**src/rtl/alu_seq.sv**
```systemverilog
// ---------------------------------------------------------------------------
// alu_seq - multi-cycle calculator ALU
//
// Takes one operation per start/ready handshake and returns a registered
// result with a one-cycle valid_o pulse.
//   add, sub, eq, lt, reserved and divide-by-zero : one cycle
//   mul (shift-add) and div (restoring)           : WIDTH iteration cycles
//
// Handshake: an operation is accepted on a rising edge where
// start_i && ready_o. ready_o is high only while idle. start_i while busy is
// dropped, not queued. valid_o pulses for exactly one cycle when
// s_o/signal_o/err_o are rewritten; the outputs hold between pulses.
//
// Configuration macro: ALU_DIV_EN
//   defined   : opcode 100 runs the restoring divider
//   undefined : divider not built, opcode 100 behaves as a reserved opcode
//
// Ports
//   clk_i    in   clock, rising edge
//   rst_i    in   synchronous reset, active-high
//   start_i  in   operation request
//   a_i      in   operand A (unsigned), sampled on accept
//   b_i      in   operand B (unsigned), sampled on accept
//   fct_i    in   opcode, sampled on accept
//   ready_o  out  idle and able to accept
//   s_o      out  2*WIDTH-bit result
//   signal_o out  compare / borrow flag
//   err_o    out  divide-by-zero or reserved opcode
//   valid_o  out  one-cycle completion pulse
// ---------------------------------------------------------------------------
module alu_seq #(
    parameter int WIDTH = 8
) (
    input  logic                 clk_i,
    input  logic                 rst_i,
    input  logic                 start_i,
    input  logic [WIDTH-1:0]     a_i,
    input  logic [WIDTH-1:0]     b_i,
    input  logic [2:0]           fct_i,
    output logic                 ready_o,
    output logic [2*WIDTH-1:0]   s_o,
    output logic                 signal_o,
    output logic                 err_o,
    output logic                 valid_o
);

    localparam int CW = (WIDTH > 2) ? $clog2(WIDTH) : 1;
    localparam logic [CW-1:0] CNT_LAST = CW'(WIDTH - 1);
    localparam logic [CW-1:0] CNT_ONE  = CW'(1);
    localparam logic [WIDTH-1:0] ZERO_W = '0;

`ifdef ALU_DIV_EN
    typedef enum logic [1:0] {ST_IDLE = 2'd0, ST_MUL = 2'd1, ST_DIV = 2'd2} state_t;
`else
    typedef enum logic [1:0] {ST_IDLE = 2'd0, ST_MUL = 2'd1} state_t;
`endif

    state_t                state_q, state_d;
    logic [CW-1:0]         cnt_q, cnt_d;
    logic [2*WIDTH-1:0]    s_q, s_d;
    logic                  signal_q, signal_d;
    logic                  err_q, err_d;
    logic                  valid_q, valid_d;

    // Multiplier: accumulator, left-shifting multiplicand, right-shifting multiplier.
    logic [2*WIDTH-1:0]    acc_q, acc_d;
    logic [2*WIDTH-1:0]    mcand_q, mcand_d;
    logic [WIDTH-1:0]      mplier_q, mplier_d;
    logic [2*WIDTH-1:0]    acc_sum;

    logic [2*WIDTH-1:0]    a_ext, b_ext;

    assign a_ext   = {ZERO_W, a_i};
    assign b_ext   = {ZERO_W, b_i};
    assign acc_sum = mplier_q[0] ? (acc_q + mcand_q) : acc_q;

`ifdef ALU_DIV_EN
    // Divider: remainder, dividend register that fills with quotient bits
    // from the right, and the divisor. rem_shift carries the guard bit.
    logic [WIDTH-1:0]      rem_q, rem_d;
    logic [WIDTH-1:0]      dq_q, dq_d;
    logic [WIDTH-1:0]      dvs_q, dvs_d;
    logic [WIDTH:0]        rem_shift;
    logic                  q_bit;
    logic [WIDTH-1:0]      rem_next;

    assign rem_shift = {rem_q, dq_q[WIDTH-1]};
    assign q_bit     = (rem_shift >= {1'b0, dvs_q});
    // When q_bit is set the true difference is below the divisor, so the
    // low WIDTH bits of the modular subtraction are exact.
    assign rem_next  = q_bit ? (rem_shift[WIDTH-1:0] - dvs_q) : rem_shift[WIDTH-1:0];
`endif

    always_comb begin
        state_d  = state_q;
        cnt_d    = cnt_q;
        s_d      = s_q;
        signal_d = signal_q;
        err_d    = err_q;
        valid_d  = 1'b0;
        acc_d    = acc_q;
        mcand_d  = mcand_q;
        mplier_d = mplier_q;
`ifdef ALU_DIV_EN
        rem_d    = rem_q;
        dq_d     = dq_q;
        dvs_d    = dvs_q;
`endif
        case (state_q)
            ST_IDLE: begin
                if (start_i) begin
                    // Single-cycle results default to a completion with
                    // err_o clear; multi-cycle opcodes cancel the pulse below.
                    valid_d  = 1'b1;
                    s_d      = '0;
                    signal_d = 1'b0;
                    err_d    = 1'b0;
                    case (fct_i)
                        3'b000: s_d = a_ext + b_ext;
                        3'b001: begin
                            s_d      = a_ext - b_ext;
                            signal_d = (a_i < b_i);
                        end
                        3'b010: begin
                            valid_d  = 1'b0;
                            s_d      = s_q;
                            signal_d = signal_q;
                            err_d    = err_q;
                            state_d  = ST_MUL;
                            cnt_d    = '0;
                            acc_d    = '0;
                            mcand_d  = a_ext;
                            mplier_d = b_i;
                        end
                        3'b011: signal_d = (a_i == b_i);
`ifdef ALU_DIV_EN
                        3'b100: begin
                            if (b_i == ZERO_W) begin
                                s_d   = {a_i, {WIDTH{1'b1}}};
                                err_d = 1'b1;
                            end else begin
                                valid_d  = 1'b0;
                                s_d      = s_q;
                                signal_d = signal_q;
                                err_d    = err_q;
                                state_d  = ST_DIV;
                                cnt_d    = '0;
                                rem_d    = '0;
                                dq_d     = a_i;
                                dvs_d    = b_i;
                            end
                        end
`endif
                        3'b101: signal_d = (a_i < b_i);
                        default: err_d = 1'b1;
                    endcase
                end
            end
            ST_MUL: begin
                acc_d    = acc_sum;
                mcand_d  = mcand_q << 1;
                mplier_d = mplier_q >> 1;
                cnt_d    = cnt_q + CNT_ONE;
                if (cnt_q == CNT_LAST) begin
                    state_d  = ST_IDLE;
                    s_d      = acc_sum;
                    signal_d = 1'b0;
                    err_d    = 1'b0;
                    valid_d  = 1'b1;
                end
            end
`ifdef ALU_DIV_EN
            ST_DIV: begin
                rem_d = rem_next;
                dq_d  = {dq_q[WIDTH-2:0], q_bit};
                cnt_d = cnt_q + CNT_ONE;
                if (cnt_q == CNT_LAST) begin
                    state_d  = ST_IDLE;
                    s_d      = {rem_next, dq_q[WIDTH-2:0], q_bit};
                    signal_d = 1'b0;
                    err_d    = 1'b0;
                    valid_d  = 1'b1;
                end
            end
`endif
            default: state_d = ST_IDLE;
        endcase
    end

    always_ff @(posedge clk_i) begin
        if (rst_i) begin
            state_q  <= ST_IDLE;
            cnt_q    <= '0;
            s_q      <= '0;
            signal_q <= 1'b0;
            err_q    <= 1'b0;
            valid_q  <= 1'b0;
            acc_q    <= '0;
            mcand_q  <= '0;
            mplier_q <= '0;
`ifdef ALU_DIV_EN
            rem_q    <= '0;
            dq_q     <= '0;
            dvs_q    <= '0;
`endif
        end else begin
            state_q  <= state_d;
            cnt_q    <= cnt_d;
            s_q      <= s_d;
            signal_q <= signal_d;
            err_q    <= err_d;
            valid_q  <= valid_d;
            acc_q    <= acc_d;
            mcand_q  <= mcand_d;
            mplier_q <= mplier_d;
`ifdef ALU_DIV_EN
            rem_q    <= rem_d;
            dq_q     <= dq_d;
            dvs_q    <= dvs_d;
`endif
        end
    end

    assign ready_o  = (state_q == ST_IDLE);
    assign s_o      = s_q;
    assign signal_o = signal_q;
    assign err_o    = err_q;
    assign valid_o  = valid_q;

endmodule
```
**config.mk**
```make
export PLATFORM = ihp-sg13g2
export DESIGN_NAME = alu_seq
export DESIGN_NICKNAME = d
export VERILOG_FILES = /design/src/rtl/alu_seq.sv
export SDC_FILE = /design/constraint.sdc
export NUM_CORES = 1
export LEC_CHECK = 0
export BUFFER_PORTS_ARGS = -buffer_cell sg13g2_buf_2
export CELL_PAD_IN_SITES_DETAIL_PLACEMENT = 0
export CELL_PAD_IN_SITES_GLOBAL_PLACEMENT = 2
export CORE_UTILIZATION = 31
export DETAILED_ROUTE_END_ITERATION = 10
export GPL_TIMING_DRIVEN = 0
export PLACE_DENSITY_LB_ADDON = 0.12
export REMOVE_ABC_BUFFERS = 1
export SKIP_LAST_GASP = 1
export SYNTH_ARGS = -nofsm -noshare
export SYNTH_HDL_FRONTEND = slang
export SYNTH_SLANG_ARGS = --single-unit
export TNS_END_PERCENT = 30
```
**constraint.sdc**
```tcl
create_clock -name clk_i -period 2.4 [get_ports clk_i]
set_input_delay 0.48 -clock clk_i [delete_from_list [all_inputs] [get_ports clk_i]]
set_output_delay 0.48 -clock clk_i [all_outputs]
set_load 0.005 [all_outputs]
```
# After elaboration in Yosys (flattened, before gate mapping)
# Cells that the tools add are included.
# word_totals
regBits,64
latch_bits,0
ram_bits,0
romBits,0
input_bits,22
output_inout_bits,20
n_memories,0
# op_classes
add_sub_neg,4
n_mul,0
div,0
n_lt_le_gt_ge,1
n_eq_ne,11
n_shift,0
n_mux,32
n_bitwise,0
reduce_logical,8
# op_table
operator,n
16-bit 2-to-1 mux,7
16-bit one-hot mux with 2 select lines,3
16-bit one-hot mux with 3 select lines,1
16-bit adder,1
8-bit 2-to-1 mux,2
8-bit one-hot mux with 2 select lines,1
8-bit by 8-bit adder with 9-bit output,1
8-bit by 8-bit subtractor with 9-bit output,1
8-bit equality test,1
8-bit < comparator,1
1-bit one-hot mux with 2 select lines,4
"3-bit by 2-bit equality test with 1-bit output, second input constant",2
"3-bit equality test, second input constant",2
1-bit 2-to-1 mux,6
2-bit 2-to-1 mux,3
3-bit 2-to-1 mux,2
"2-bit != test, second input constant",3
3-bit one-hot mux with 2 select lines,1
3-bit AND reduction,2
2-bit one-hot mux with 2 select lines,1
4-bit AND reduction,1
4-bit OR reduction,1
"3-bit by 1-bit adder with 3-bit output, second input constant",1
"3-bit by 1-bit equality test with 1-bit output, second input constant",1
other kinds (7),7

# Depth between registers and ports, before layout
# Gate-level depths: netlist of the first run.
# depth
word_depth,5
depth_mapped,11
depth_no_buf,10

# Least setup slack after synthesis of the first run
# No wires, ideal clock.
# synth_path
path_kind,input port to flip-flop
start,in a_i[0]
end,reg s_q[10] (netlist: s_o[10])
setup_time_ns,0.127
arrival_ns,1.744
t_required_ns,2.273
setup_slack_ns,0.529
cell_stages,11
path_buffers,1
cell_sequence,buf_2 -> nand2b_1 -> a21oi_1 -> o21ai_1 -> nor3_1 -> o21ai_1 -> a21o_1 -> a221oi_1 -> or2_1 -> a21oi_1 -> a21oi_1
# synth_between
elab_chain_cells,4
# synth_lines
item,line,text
"start, declared",37,"input logic [WIDTH-1:0] a_i,"
8-bit by 8-bit subtractor with 9-bit output,121,s_d = a_ext - b_ext;
16-bit one-hot mux with 3 select lines,118,case (fct_i)
16-bit 2-to-1 mux,111,if (start_i) begin
16-bit one-hot mux with 2 select lines,109,case (state_q)
"end signal, assigned",194,s_q <= '0;
"end signal, assigned",209,s_q <= s_d;
"end, declared",60,"logic [2*WIDTH-1:0] s_q, s_d;"
# No other way between the ends. The select of a mux whose other input is x is not followed.
# A chain may end at the register's enable or synchronous reset.

# Final worst setup path of the first run
# layout_path
start,in fct_i[0]
end,reg acc_q[2]
# layout_between
elab_chain_cells,3
# layout_lines
item,line,text
"start, declared",39,"input logic [2:0] fct_i,"
3-bit by 2-bit equality test with 1-bit output,118,
2-bit by 1-bit != test with 1-bit output (no line),n/a,
3-bit AND reduction (no line),n/a,
"end signal, assigned",198,acc_q <= '0;
"end signal, assigned",213,acc_q <= acc_d;
"end, declared",66,"logic [2*WIDTH-1:0] acc_q, acc_d;"
# No other way between the ends.

==> impl_metrics.yaml, run 1 <==
yosys:
  synthesis.area_mm2: 0.00802
  synth_cell_types: 31
  ys_seq_area_frac: 0.385
  syn_inst: 600
  ys.warnings.count: 1
  synth_seq_cells: 63
  syn_avg_cell_area_um2: 13.4
floorplan:
  start_util: 0.315
  dieArea_mm2: 0.0383
  die_w_um: 196
  rows: 42
  die_y_um: 196
  ios: 42
  taps: 0
  core_mm2: 0.0255
worst_setup_path:
  crit_path_start: "fct_i[0]"
  cp_common_cell: "buf_1"
  path_cells: "buf_2 -> buf_1 -> buf_1 -> nor3_1 -> and2_1 -> buf_1 -> nor2_1 -> buf_1 -> buf_1 -> nand2_1 -> a21oi_1"
  path_buf_inv: 6
  max_stage_delay_ps: 320
  worst-r2r-cell-count: 11
  start_kind: "input port"
  cp_data_required_time_ps: 2560
  crit_fanout: 8
  crit_family: "buffers and inverters"
  crit-reg2reg-launch: "mcand_q[0]$_SDFFE_PP0P_"
  critPathSlowestCell: "buf_1"
  timing.rr.end: "s_o[14]$_SDFFE_PP0P_"
  critPathKind: "in2reg"
  reg2reg_slack_ps: 370
  end_kind: "register"
  crit_arrival_ps: 2440
clock_tree:
  clk_pin_slew_ps: 30
  clockBufferDepth: 2
  insertion_delay_ps: 300
  clockRootBuffer: "buf_8"
  cts_tree: "done"
  clock_sinks: 63
  htreeDepth: 4
  cts_buffers: 17
  cts_resized: 0
sta:
  final-setup-viol-count: 0
  tightest_slew_ps: 552
  relSlewSlack: 0.780
  max_freq_mhz: 440
  worst_slack_ps: 127
  grt_setup_unrepaired: "yes"
  drv_slew: 0
  finalHoldViolations: 0
  fin_skew_ps: 3.38
  min_period_ps: 2270
  drv_fanout: 1
  finalCritPeriodShare: 0.947
global_route:
  antenna_found_initial: 0
  grt_pass1_wl_um: 29500
  track_usage: 0.0687
  grt_max_degree: 17
  grt_pass1_vias: 4396
  grt_overflow: 0
hold_path:
  holdPathEnd: "err_o$_SDFFE_PP0P_"
  holdPathStages: 2
  hp-class: "reg2reg"
  min_from: "err_o$_SDFFE_PP0P_"
power_and_ir_drop:
  p_int_mw: 2.53
  seqPwrFrac: 0.474
  combPwrFrac: 0.073
  netSwitchingFraction: 0.182
  peakVddDrop_v: 0.00312
  power.switching_mw: 0.564
  pwr-share-clk: 0.453
  powerDensity_mw_per_mm2: 325
  leakage_nw: 1020
  power_mw: 3.10
status:
  violations: "max-fanout violations"
  status: "finished with violations"
final_layout:
  syn_to_final_growth_pct: 18.8
  final_nets: 738
  antenna_cells: 0
  drive_above_1_share: 0.0867
  fill_cells: 1718
  final_cell_area_mm2: 0.00953
  utilization: 0.374
detailed_routing:
  ant_nets: 0
  first_pass_iters: 4
  wire_per_inst_um: 26.7
  wl_metal3_um: 8300
  wl_metal2_um: 10000
  drtIter0Drc: 199
  drcViolationCount: 0
  drt-total-wl_um: 19100
  vias: 4290
  via_per_inst: 6.00
  routed-wl-metal4_um: 681
place:
  gp_routability_congestion: 0.493
  preCtsSetupSlack_ps: -184
  hpwl_um: 14800
  dpl_cell_area_mm2: 0.00874
  port_buffers: 41
flow_run:
  maxCapViolations: 0
per-layer routing:
layer / part of all wire / track usage
Metal3: 0.44 / 0.106
Metal2: 0.53 / 0.175
Metal4: 0.036 / 0.00127
Metal5: 0.0016 / 0
Yosys cell counts:
master / count / share of area
mux2_2: 1 / 0.0025
or2_1: 10 / 0.011
nand2b_1: 10 / 0.011
or3_1: 4 / 0.0063
a21oi_2: 1 / 0.0018
nor2_1: 59 / 0.053
mux2_1: 5 / 0.011
nor2b_1: 14 / 0.016
or4_1: 2 / 0.0036
a22oi_1: 17 / 0.023
nand2_1: 81 / 0.073
xor2_1: 13 / 0.024
a221oi_1: 10 / 0.018
buf_1: 48 / 0.043
inv_1: 22 / 0.015
and3_1: 4 / 0.0063
nand4_1: 4 / 0.0054
and2_1: 8 / 0.0091
a21oi_1: 91 / 0.10
nor3_2: 1 / 0.0020
buf_2: 6 / 0.0068
buf_4: 2 / 0.0036
nand3_1: 17 / 0.019
nand3b_1: 4 / 0.0063
o21ai_1: 44 / 0.050
dfrbpq_1: 63 / 0.38
a21o_1: 11 / 0.017
nor3_1: 17 / 0.019
nor4_1: 5 / 0.0068
xnor2_1: 25 / 0.045
tiehi: 1 / 0.00091
area by class of cell:
cell class              count  area (um^2)  share of cell area
tie cells                  63          457              0.0480
multi-input cells         458         4370               0.459
inverters                  22          120              0.0126
clock inverters             1         5.44            0.000571
repair buffers             91          737              0.0773
clock buffers              17          749              0.0787
flip-flops and latches     63         3090               0.324
power groups by stage:
stage                     Combinational, mW  Sequential (mW)  Clock (mW)
after global routing                  0.258             1.47        1.48
after detailed placement              0.229             1.48           0
after CTS                             0.230             1.47        1.43
after global placement                0.204             1.49           0
final                                 0.226             1.47        1.40
after floorplan                       0.112             1.48           0
flip-flops by register name, indices dropped and copies added, names as in the netlist:
signal / flops
acc_q: 16
cnt_q: 3
err_o: 1
mcand_q: 16
mplier_q: 8
s_o: 16
signal_o: 1
state_q: 1
valid_o: 1
placed cells by master, fill, tap and decap left out, types with 5 or more instances in the layout:
| cell type | n |
|---|---|
| nor4_1 | 5 |
| nor2b_1 | 14 |
| nor3_1 | 17 |
| o21ai_1 | 44 |
| nand3_1 | 17 |
| mux2_1 | 5 |
| a21oi_1 | 91 |
| buf_16 | 16 |
| dfrbpq_1 | 63 |
| nor2_1 | 59 |
| tiehi | 63 |
| a22oi_1 | 17 |
| nand2b_1 | 10 |
| and2_1 | 8 |
| a221oi_1 | 10 |
| or2_1 | 10 |
| inv_1 | 23 |
| buf_1 | 49 |
| buf_2 | 42 |
| xnor2_1 | 25 |
| xor2_1 | 13 |
| a21o_1 | 11 |
| nand2_1 | 81 |
cells by family (layout without fill, tap and decap cells):
group           count (synthesis)  count (layout)  share of synthesized area
compound gates                174             174                      0.213
other cells                     1              63                   0.000905
buf+inv                        78             131                     0.0688
mux                             6               6                     0.0138
xor+xnor                       38              38                     0.0688
simple gates                  240             240                      0.250
flops                          63              63                      0.385
worst register-to-register path: stages (launching register included):
cell	delay, ps
dfrbpq_1	240
a22oi_1	120
o21ai_1	250
a21oi_2	140
a221oi_1	170
buf_2	130
a221oi_1	120
o21ai_1	210
mux2_2	230
and3_1	90
o21ai_1	130
a21oi_1	80
through the flow:
stage	cells	TNS (ps)	hold WS, ps
5_1_grt	715	-173	318
3_3_place_gp	647	-14970	296
6_report	715	0	301
2_1_floorplan	606	0	281
4_1_cts	711	0	306
3_5_place_dp	693	-1570	297
worst max-delay path by stage:
stage,slack (ps),cells after the start,to
4_1_cts,50,10,s_o[14]$_SDFFE_PP0P_
2_1_floorplan,500,6,s_o[0]$_SDFFE_PP0P_
5_1_grt,-40,11,acc_q[2]$_SDFFE_PP0P_
6_report,130,11,acc_q[2]$_SDFFE_PP0P_
3_5_place_dp,-180,11,acc_q[9]$_SDFFE_PP0P_
3_3_place_gp,-810,5,s_o[9]$_SDFFE_PP0P_
timing repair:
action | 4_1_cts | 5_1_grt
hold buffers | 0 | 0
endpoints found under the setup margin | 0 | 11
setup buffers | 0 | 4
Power figures use the tool's default switching activity.
==> run 2, diff against run 1 <==
Settings changed: PLACE_DENSITY_LB_ADDON 0.12 to 0.1.
==> impl_metrics.yaml, run 2 (synthesis gave the netlist of run 1 again) <==
clock_tree:
  cts_buffers: 17
  insertion_delay_ps: 300
  clock_sinks: 63
  clockRootBuffer: "buf_8"
  clk_pin_slew_ps: 30
  htreeDepth: 4
  cts_tree: "done"
  clockBufferDepth: 2
final_layout:
  drive_above_1_share: 0.0867
  final_nets: 738
  fill_cells: 1687
  most-common-layout-cells: "a21oi_1 (91), nand2_1 (81), dfrbpq_1 (63), tiehi (63), nor2_1 (59)"
  final_common_cell: "a21oi_1"
  regArea_mm2: 0.00309
  utilization: 0.374
  multi_input_area_mm2: 0.00437
  antenna_cells: 0
  syn_to_final_growth_pct: 18.8
global_route:
  grt_max_degree: 17
  antenna_found_initial: 0
  grt_pass1_wl_um: 29900
  track_usage: 0.0701
  grt_overflow: 0
  grt_pass1_vias: 4402
floorplan:
  rows: 42
  die_w_um: 196
  taps: 0
  core_mm2: 0.0255
  die_y_um: 196
  ios: 42
  dieArea_mm2: 0.0383
  start_util: 0.315
hold_path:
  hp-class: "reg2reg"
status:
  status: "finished with violations"
  violations: "max-fanout violations"
worst_setup_path:
  crit_arrival_ps: 2390
  end_kind: "register"
  cp_data_required_time_ps: 2570
  crit_fanout: 8
  critPathKind: "in2reg"
  start_kind: "input port"
detailed_routing:
  first_pass_iters: 4
  via_per_inst: 5.99
  wire_per_inst_um: 27.1
  ant_nets: 0
  drcViolationCount: 0
  drtIter0Drc: 169
  drt-total-wl_um: 19400
  vias: 4280
sta:
  max_freq_mhz: 450
  tightest_slew_ps: 569
  grt_setup_unrepaired: "yes"
  final.setup.tns_ps: 0
  min_period_ps: 2220
  final-setup-viol-count: 0
  relSlewSlack: 0.773
  drv_fanout: 1
  finalHoldViolations: 0
  drv_slew: 0
  fin_skew_ps: 6.35
  finalCritPeriodShare: 0.926
place:
  hpwl_um: 15000
  port_buffers: 41
  gp_routability_congestion: 0.493
power_and_ir_drop:
  power_mw: 3.09
  leakage_nw: 1030
  peakVddDrop_v: 0.00323
  powerDensity_mw_per_mm2: 325
flow_run:
  maxCapViolations: 0
run 2: cell counts in the layout (fill, tap and decap cells not counted):
No cell type changed its count.
run 2: metrics by stage:
stage                     worst slack (ps)  cell area (um^2)  cells  hold WS [ps]
after floorplan                        502              8040    606           281
after detailed placement              -171              8750    694           303
after global placement                -789              8410    647           298
after global routing                 -52.4              9530    715           324
after CTS                             68.9              9500    712           313
final                                  178              9530    715           305
run 2: report_power, final:
group | internal [mW] | total [mW] | switching, mW
Sequential | 1.46 | 1.47 | 0.0116
Combinational | 0.0802 | 0.228 | 0.148
Clock | 0.997 | 1.40 | 0.397
run 2: final timing paths:
path                            slack (ps)                     from                    end  cells after the start
worst max-delay path                   180                 fct_i[0]  acc_q[9]$_SDFFE_PP0P_                     11
worst min-delay path                   310       err_o$_SDFFE_PP0P_     err_o$_SDFFE_PP0P_                      2
worst max register to register         360  mcand_q[0]$_SDFFE_PP0P_   s_o[14]$_SDFFE_PP0P_                     11
worst min register to register         310       err_o$_SDFFE_PP0P_     err_o$_SDFFE_PP0P_                      2
run 2: layer usage:
metal | GRT usage | routed length, um | up-vias
Metal1 | - | - | 2258
Metal2 | 0.174 | 10300 | 1966
Metal3 | 0.111 | 8540 | 56
Metal4 | 0.00243 | 511 | 0
Metal5 | 0 | 0 | -
run 2: repair_timing:
| action | 4_1_cts | 5_1_grt |
|---|---|---|
| resized for setup | 0 | 0 |
| hold buffers | 0 | 0 |
| setup buffers | 0 | 3 |
| endpoints found under the setup margin | 0 | 12 |
run 2: worst max-delay path: stages:
cell	delay (ps)
buf_2	50
buf_1	190
buf_1	220
nor3_1	120
and2_1	130
buf_1	190
nor2_1	270
buf_1	310
buf_1	260
nand2_1	90
a21oi_1	80
run 2: area by class of cell:
cell class | count | area share
Inverter | 22 | 0.0126
Tie cell | 63 | 0.0480
Timing Repair Buffer | 91 | 0.0773
Clock inverter | 1 | 0.000571
Clock buffer | 17 | 0.0787
Sequential cell | 63 | 0.324
Multi-Input combinational cell | 458 | 0.459
==> run 3, diff against run 2 <==
Settings changed: RECOVER_POWER set to 25.
==> impl_metrics.yaml, run 3 (synthesis gave the netlist of run 1 again) <==
status:
  status: "finished with violations"
  violations: "max-fanout violations"
sta:
  final.setup.tns_ps: 0
  tightest_slew_ps: 543
  finalHoldViolations: 0
  grt_setup_unrepaired: "yes"
  final-setup-viol-count: 0
  relSlewSlack: 0.784
  min_period_ps: 2200
  fin_skew_ps: 6.70
  drv_slew: 0
  max_freq_mhz: 454
  drv_fanout: 1
  finalCritPeriodShare: 0.918
  worst_slack_ps: 197
  fin_hold_ws_ps: 303
global_route:
  grt_max_degree: 17
  antenna_found_initial: 0
  grt_pass1_wl_um: 29900
  grtUsagemetal3: 0.111
  metal4_usage: 0.00243
  grt_pass1_vias: 4402
  grt_use_metal2: 0.174
  busiest_layer: "Metal2"
  grt_overflow: 0
  track_usage: 0.0701
flow_run:
  maxCapViolations: 0
final_layout:
  fill_cells: 1694
  most-common-layout-cells: "a21oi_1 (91), nand2_1 (81), buf_1 (66)"
  multi_input_area_mm2: 0.00437
  final_nets: 738
  regArea_mm2: 0.00309
  syn_to_final_growth_pct: 18.4
  final_common_cell: "a21oi_1"
  antenna_cells: 0
  drive_above_1_share: 0.0629
hold_path:
  holdPathEnd: "err_o$_SDFFE_PP0P_"
  holdPathStages: 2
  min_from: "err_o$_SDFFE_PP0P_"
  hp-class: "reg2reg"
worst_setup_path:
  path_buf_inv: 6
  max_stage_delay_ps: 300
  start_kind: "input port"
  worst-r2r-cell-count: 11
  reg2reg_slack_ps: 370
  crit-reg2reg-launch: "mcand_q[0]$_SDFFE_PP0P_"
  cp_common_cell: "buf_1"
  cp_data_required_time_ps: 2570
  crit_family: "buffers and inverters"
  path_cells: "buf_2 -> buf_1 -> buf_1 -> nor3_1 -> and2_1 -> buf_1 -> nor2_1 -> buf_1 -> buf_1 -> nand2_1 -> a21oi_1"
  timing.rr.end: "s_o[14]$_SDFFE_PP0P_"
  critPathSlowestCell: "buf_1"
  end_kind: "register"
  crit_arrival_ps: 2370
  crit_fanout: 8
  critPathKind: "in2reg"
detailed_routing:
  wire_per_inst_um: 27.0
  drtIter0Drc: 175
  vias: 4285
  drcViolationCount: 0
  routed-wl-metal4_um: 413
  wl_metal2_um: 10400
  wl_metal3_um: 8510
  ant_nets: 0
  via_per_inst: 5.99
  first_pass_iters: 4
  drt-total-wl_um: 19300
clock_tree:
  clk_pin_slew_ps: 30
  htreeDepth: 4
  cts_resized: 0
  cts_tree: "done"
  clockRootBuffer: "buf_8"
  cts_buffers: 17
  insertion_delay_ps: 300
  clockBufferDepth: 2
  clock_sinks: 63
  ctsHoldBuffers: 0
power_and_ir_drop:
  power.switching_mw: 0.557
  peakVddDrop_v: 0.00323
  power_mw: 3.09
  p_int_mw: 2.53
  pwr-share-clk: 0.452
  combPwrFrac: 0.073
  seqPwrFrac: 0.476
  leakage_nw: 1030
  powerDensity_mw_per_mm2: 325
  netSwitchingFraction: 0.180
place:
  hpwl_um: 15000
  gp_routability_congestion: 0.493
  preCtsSetupSlack_ps: -171
  port_buffers: 41
floorplan:
  die_w_um: 196
  ios: 42
  rows: 42
  dieArea_mm2: 0.0383
  core_mm2: 0.0255
  die_y_um: 196
  start_util: 0.315
  taps: 0
## run 3: cell types whose count changed in the layout (fill, tap and decap cells not counted)
| cell | before | now |
|---|---|---|
| buf_1 | 49 | 66 |
| buf_2 | 42 | 25 |
## run 3: metrics by stage
step / cell area, um^2 / util / cells
floorplan: 8040 / - / 606
global placement: 8410 / 0.330 / 647
detailed placement: 8750 / 0.344 / 694
CTS: 9500 / 0.373 / 712
global route: 9500 / 0.373 / 715
finish: 9500 / 0.373 / 715
## run 3: worst max-delay path by stage
stage / cells past startpoint / slack [ps] / endpoint / from
2_1_floorplan: 6 / 500 / s_o[0]$_SDFFE_PP0P_ / state_q[0]$_SDFFE_PP0P_
3_3_place_gp: 5 / -790 / s_o[9]$_SDFFE_PP0P_ / state_q[0]$_SDFFE_PP0P_
3_5_place_dp: 11 / -170 / acc_q[9]$_SDFFE_PP0P_ / fct_i[0]
4_1_cts: 10 / 70 / s_o[14]$_SDFFE_PP0P_ / mcand_q[0]$_SDFFE_PP0P_
5_1_grt: 11 / -50 / acc_q[10]$_SDFFE_PP0P_ / fct_i[0]
6_report: 11 / 200 / acc_q[9]$_SDFFE_PP0P_ / fct_i[0]
## run 3: layer usage
metal,vias up,share of wire
Metal1,2259,-
Metal2,1976,0.54
Metal5,-,0
Metal4,0,0.021
Metal3,50,0.44
## run 3: layout make-up
type                    instances  share of cell area
multi-input cells             458               0.460
flip-flops and latches         63               0.325
clock buffers                  17              0.0789
repair buffers                 91              0.0743
tie cells                      63              0.0481
inverters                      22              0.0126
clock inverters                 1            0.000573
## run 3: repair_timing
| item | CTS | global route |
|---|---|---|
| setup buffers | 0 | 3 |
| hold endpoints to repair | 0 | 0 |
| setup endpoints to repair | 0 | 12 |
## run 3: power groups by stage
| stage | clock [mW] | combinational [mW] | sequential (mW) |
|---|---|---|---|
| final | 1.40 | 0.225 | 1.47 |
| after global routing | 1.48 | 0.257 | 1.47 |
| after CTS | 1.43 | 0.232 | 1.47 |
| after detailed placement | 0 | 0.231 | 1.48 |
| after global placement | 0 | 0.204 | 1.49 |
| after floorplan | 0 | 0.112 | 1.48 |
## run 3: worst min-delay path, cell delays in order (launching register included)
cell	delay [ps]
dfrbpq_1	170
a21oi_1	60
nor2_1	30
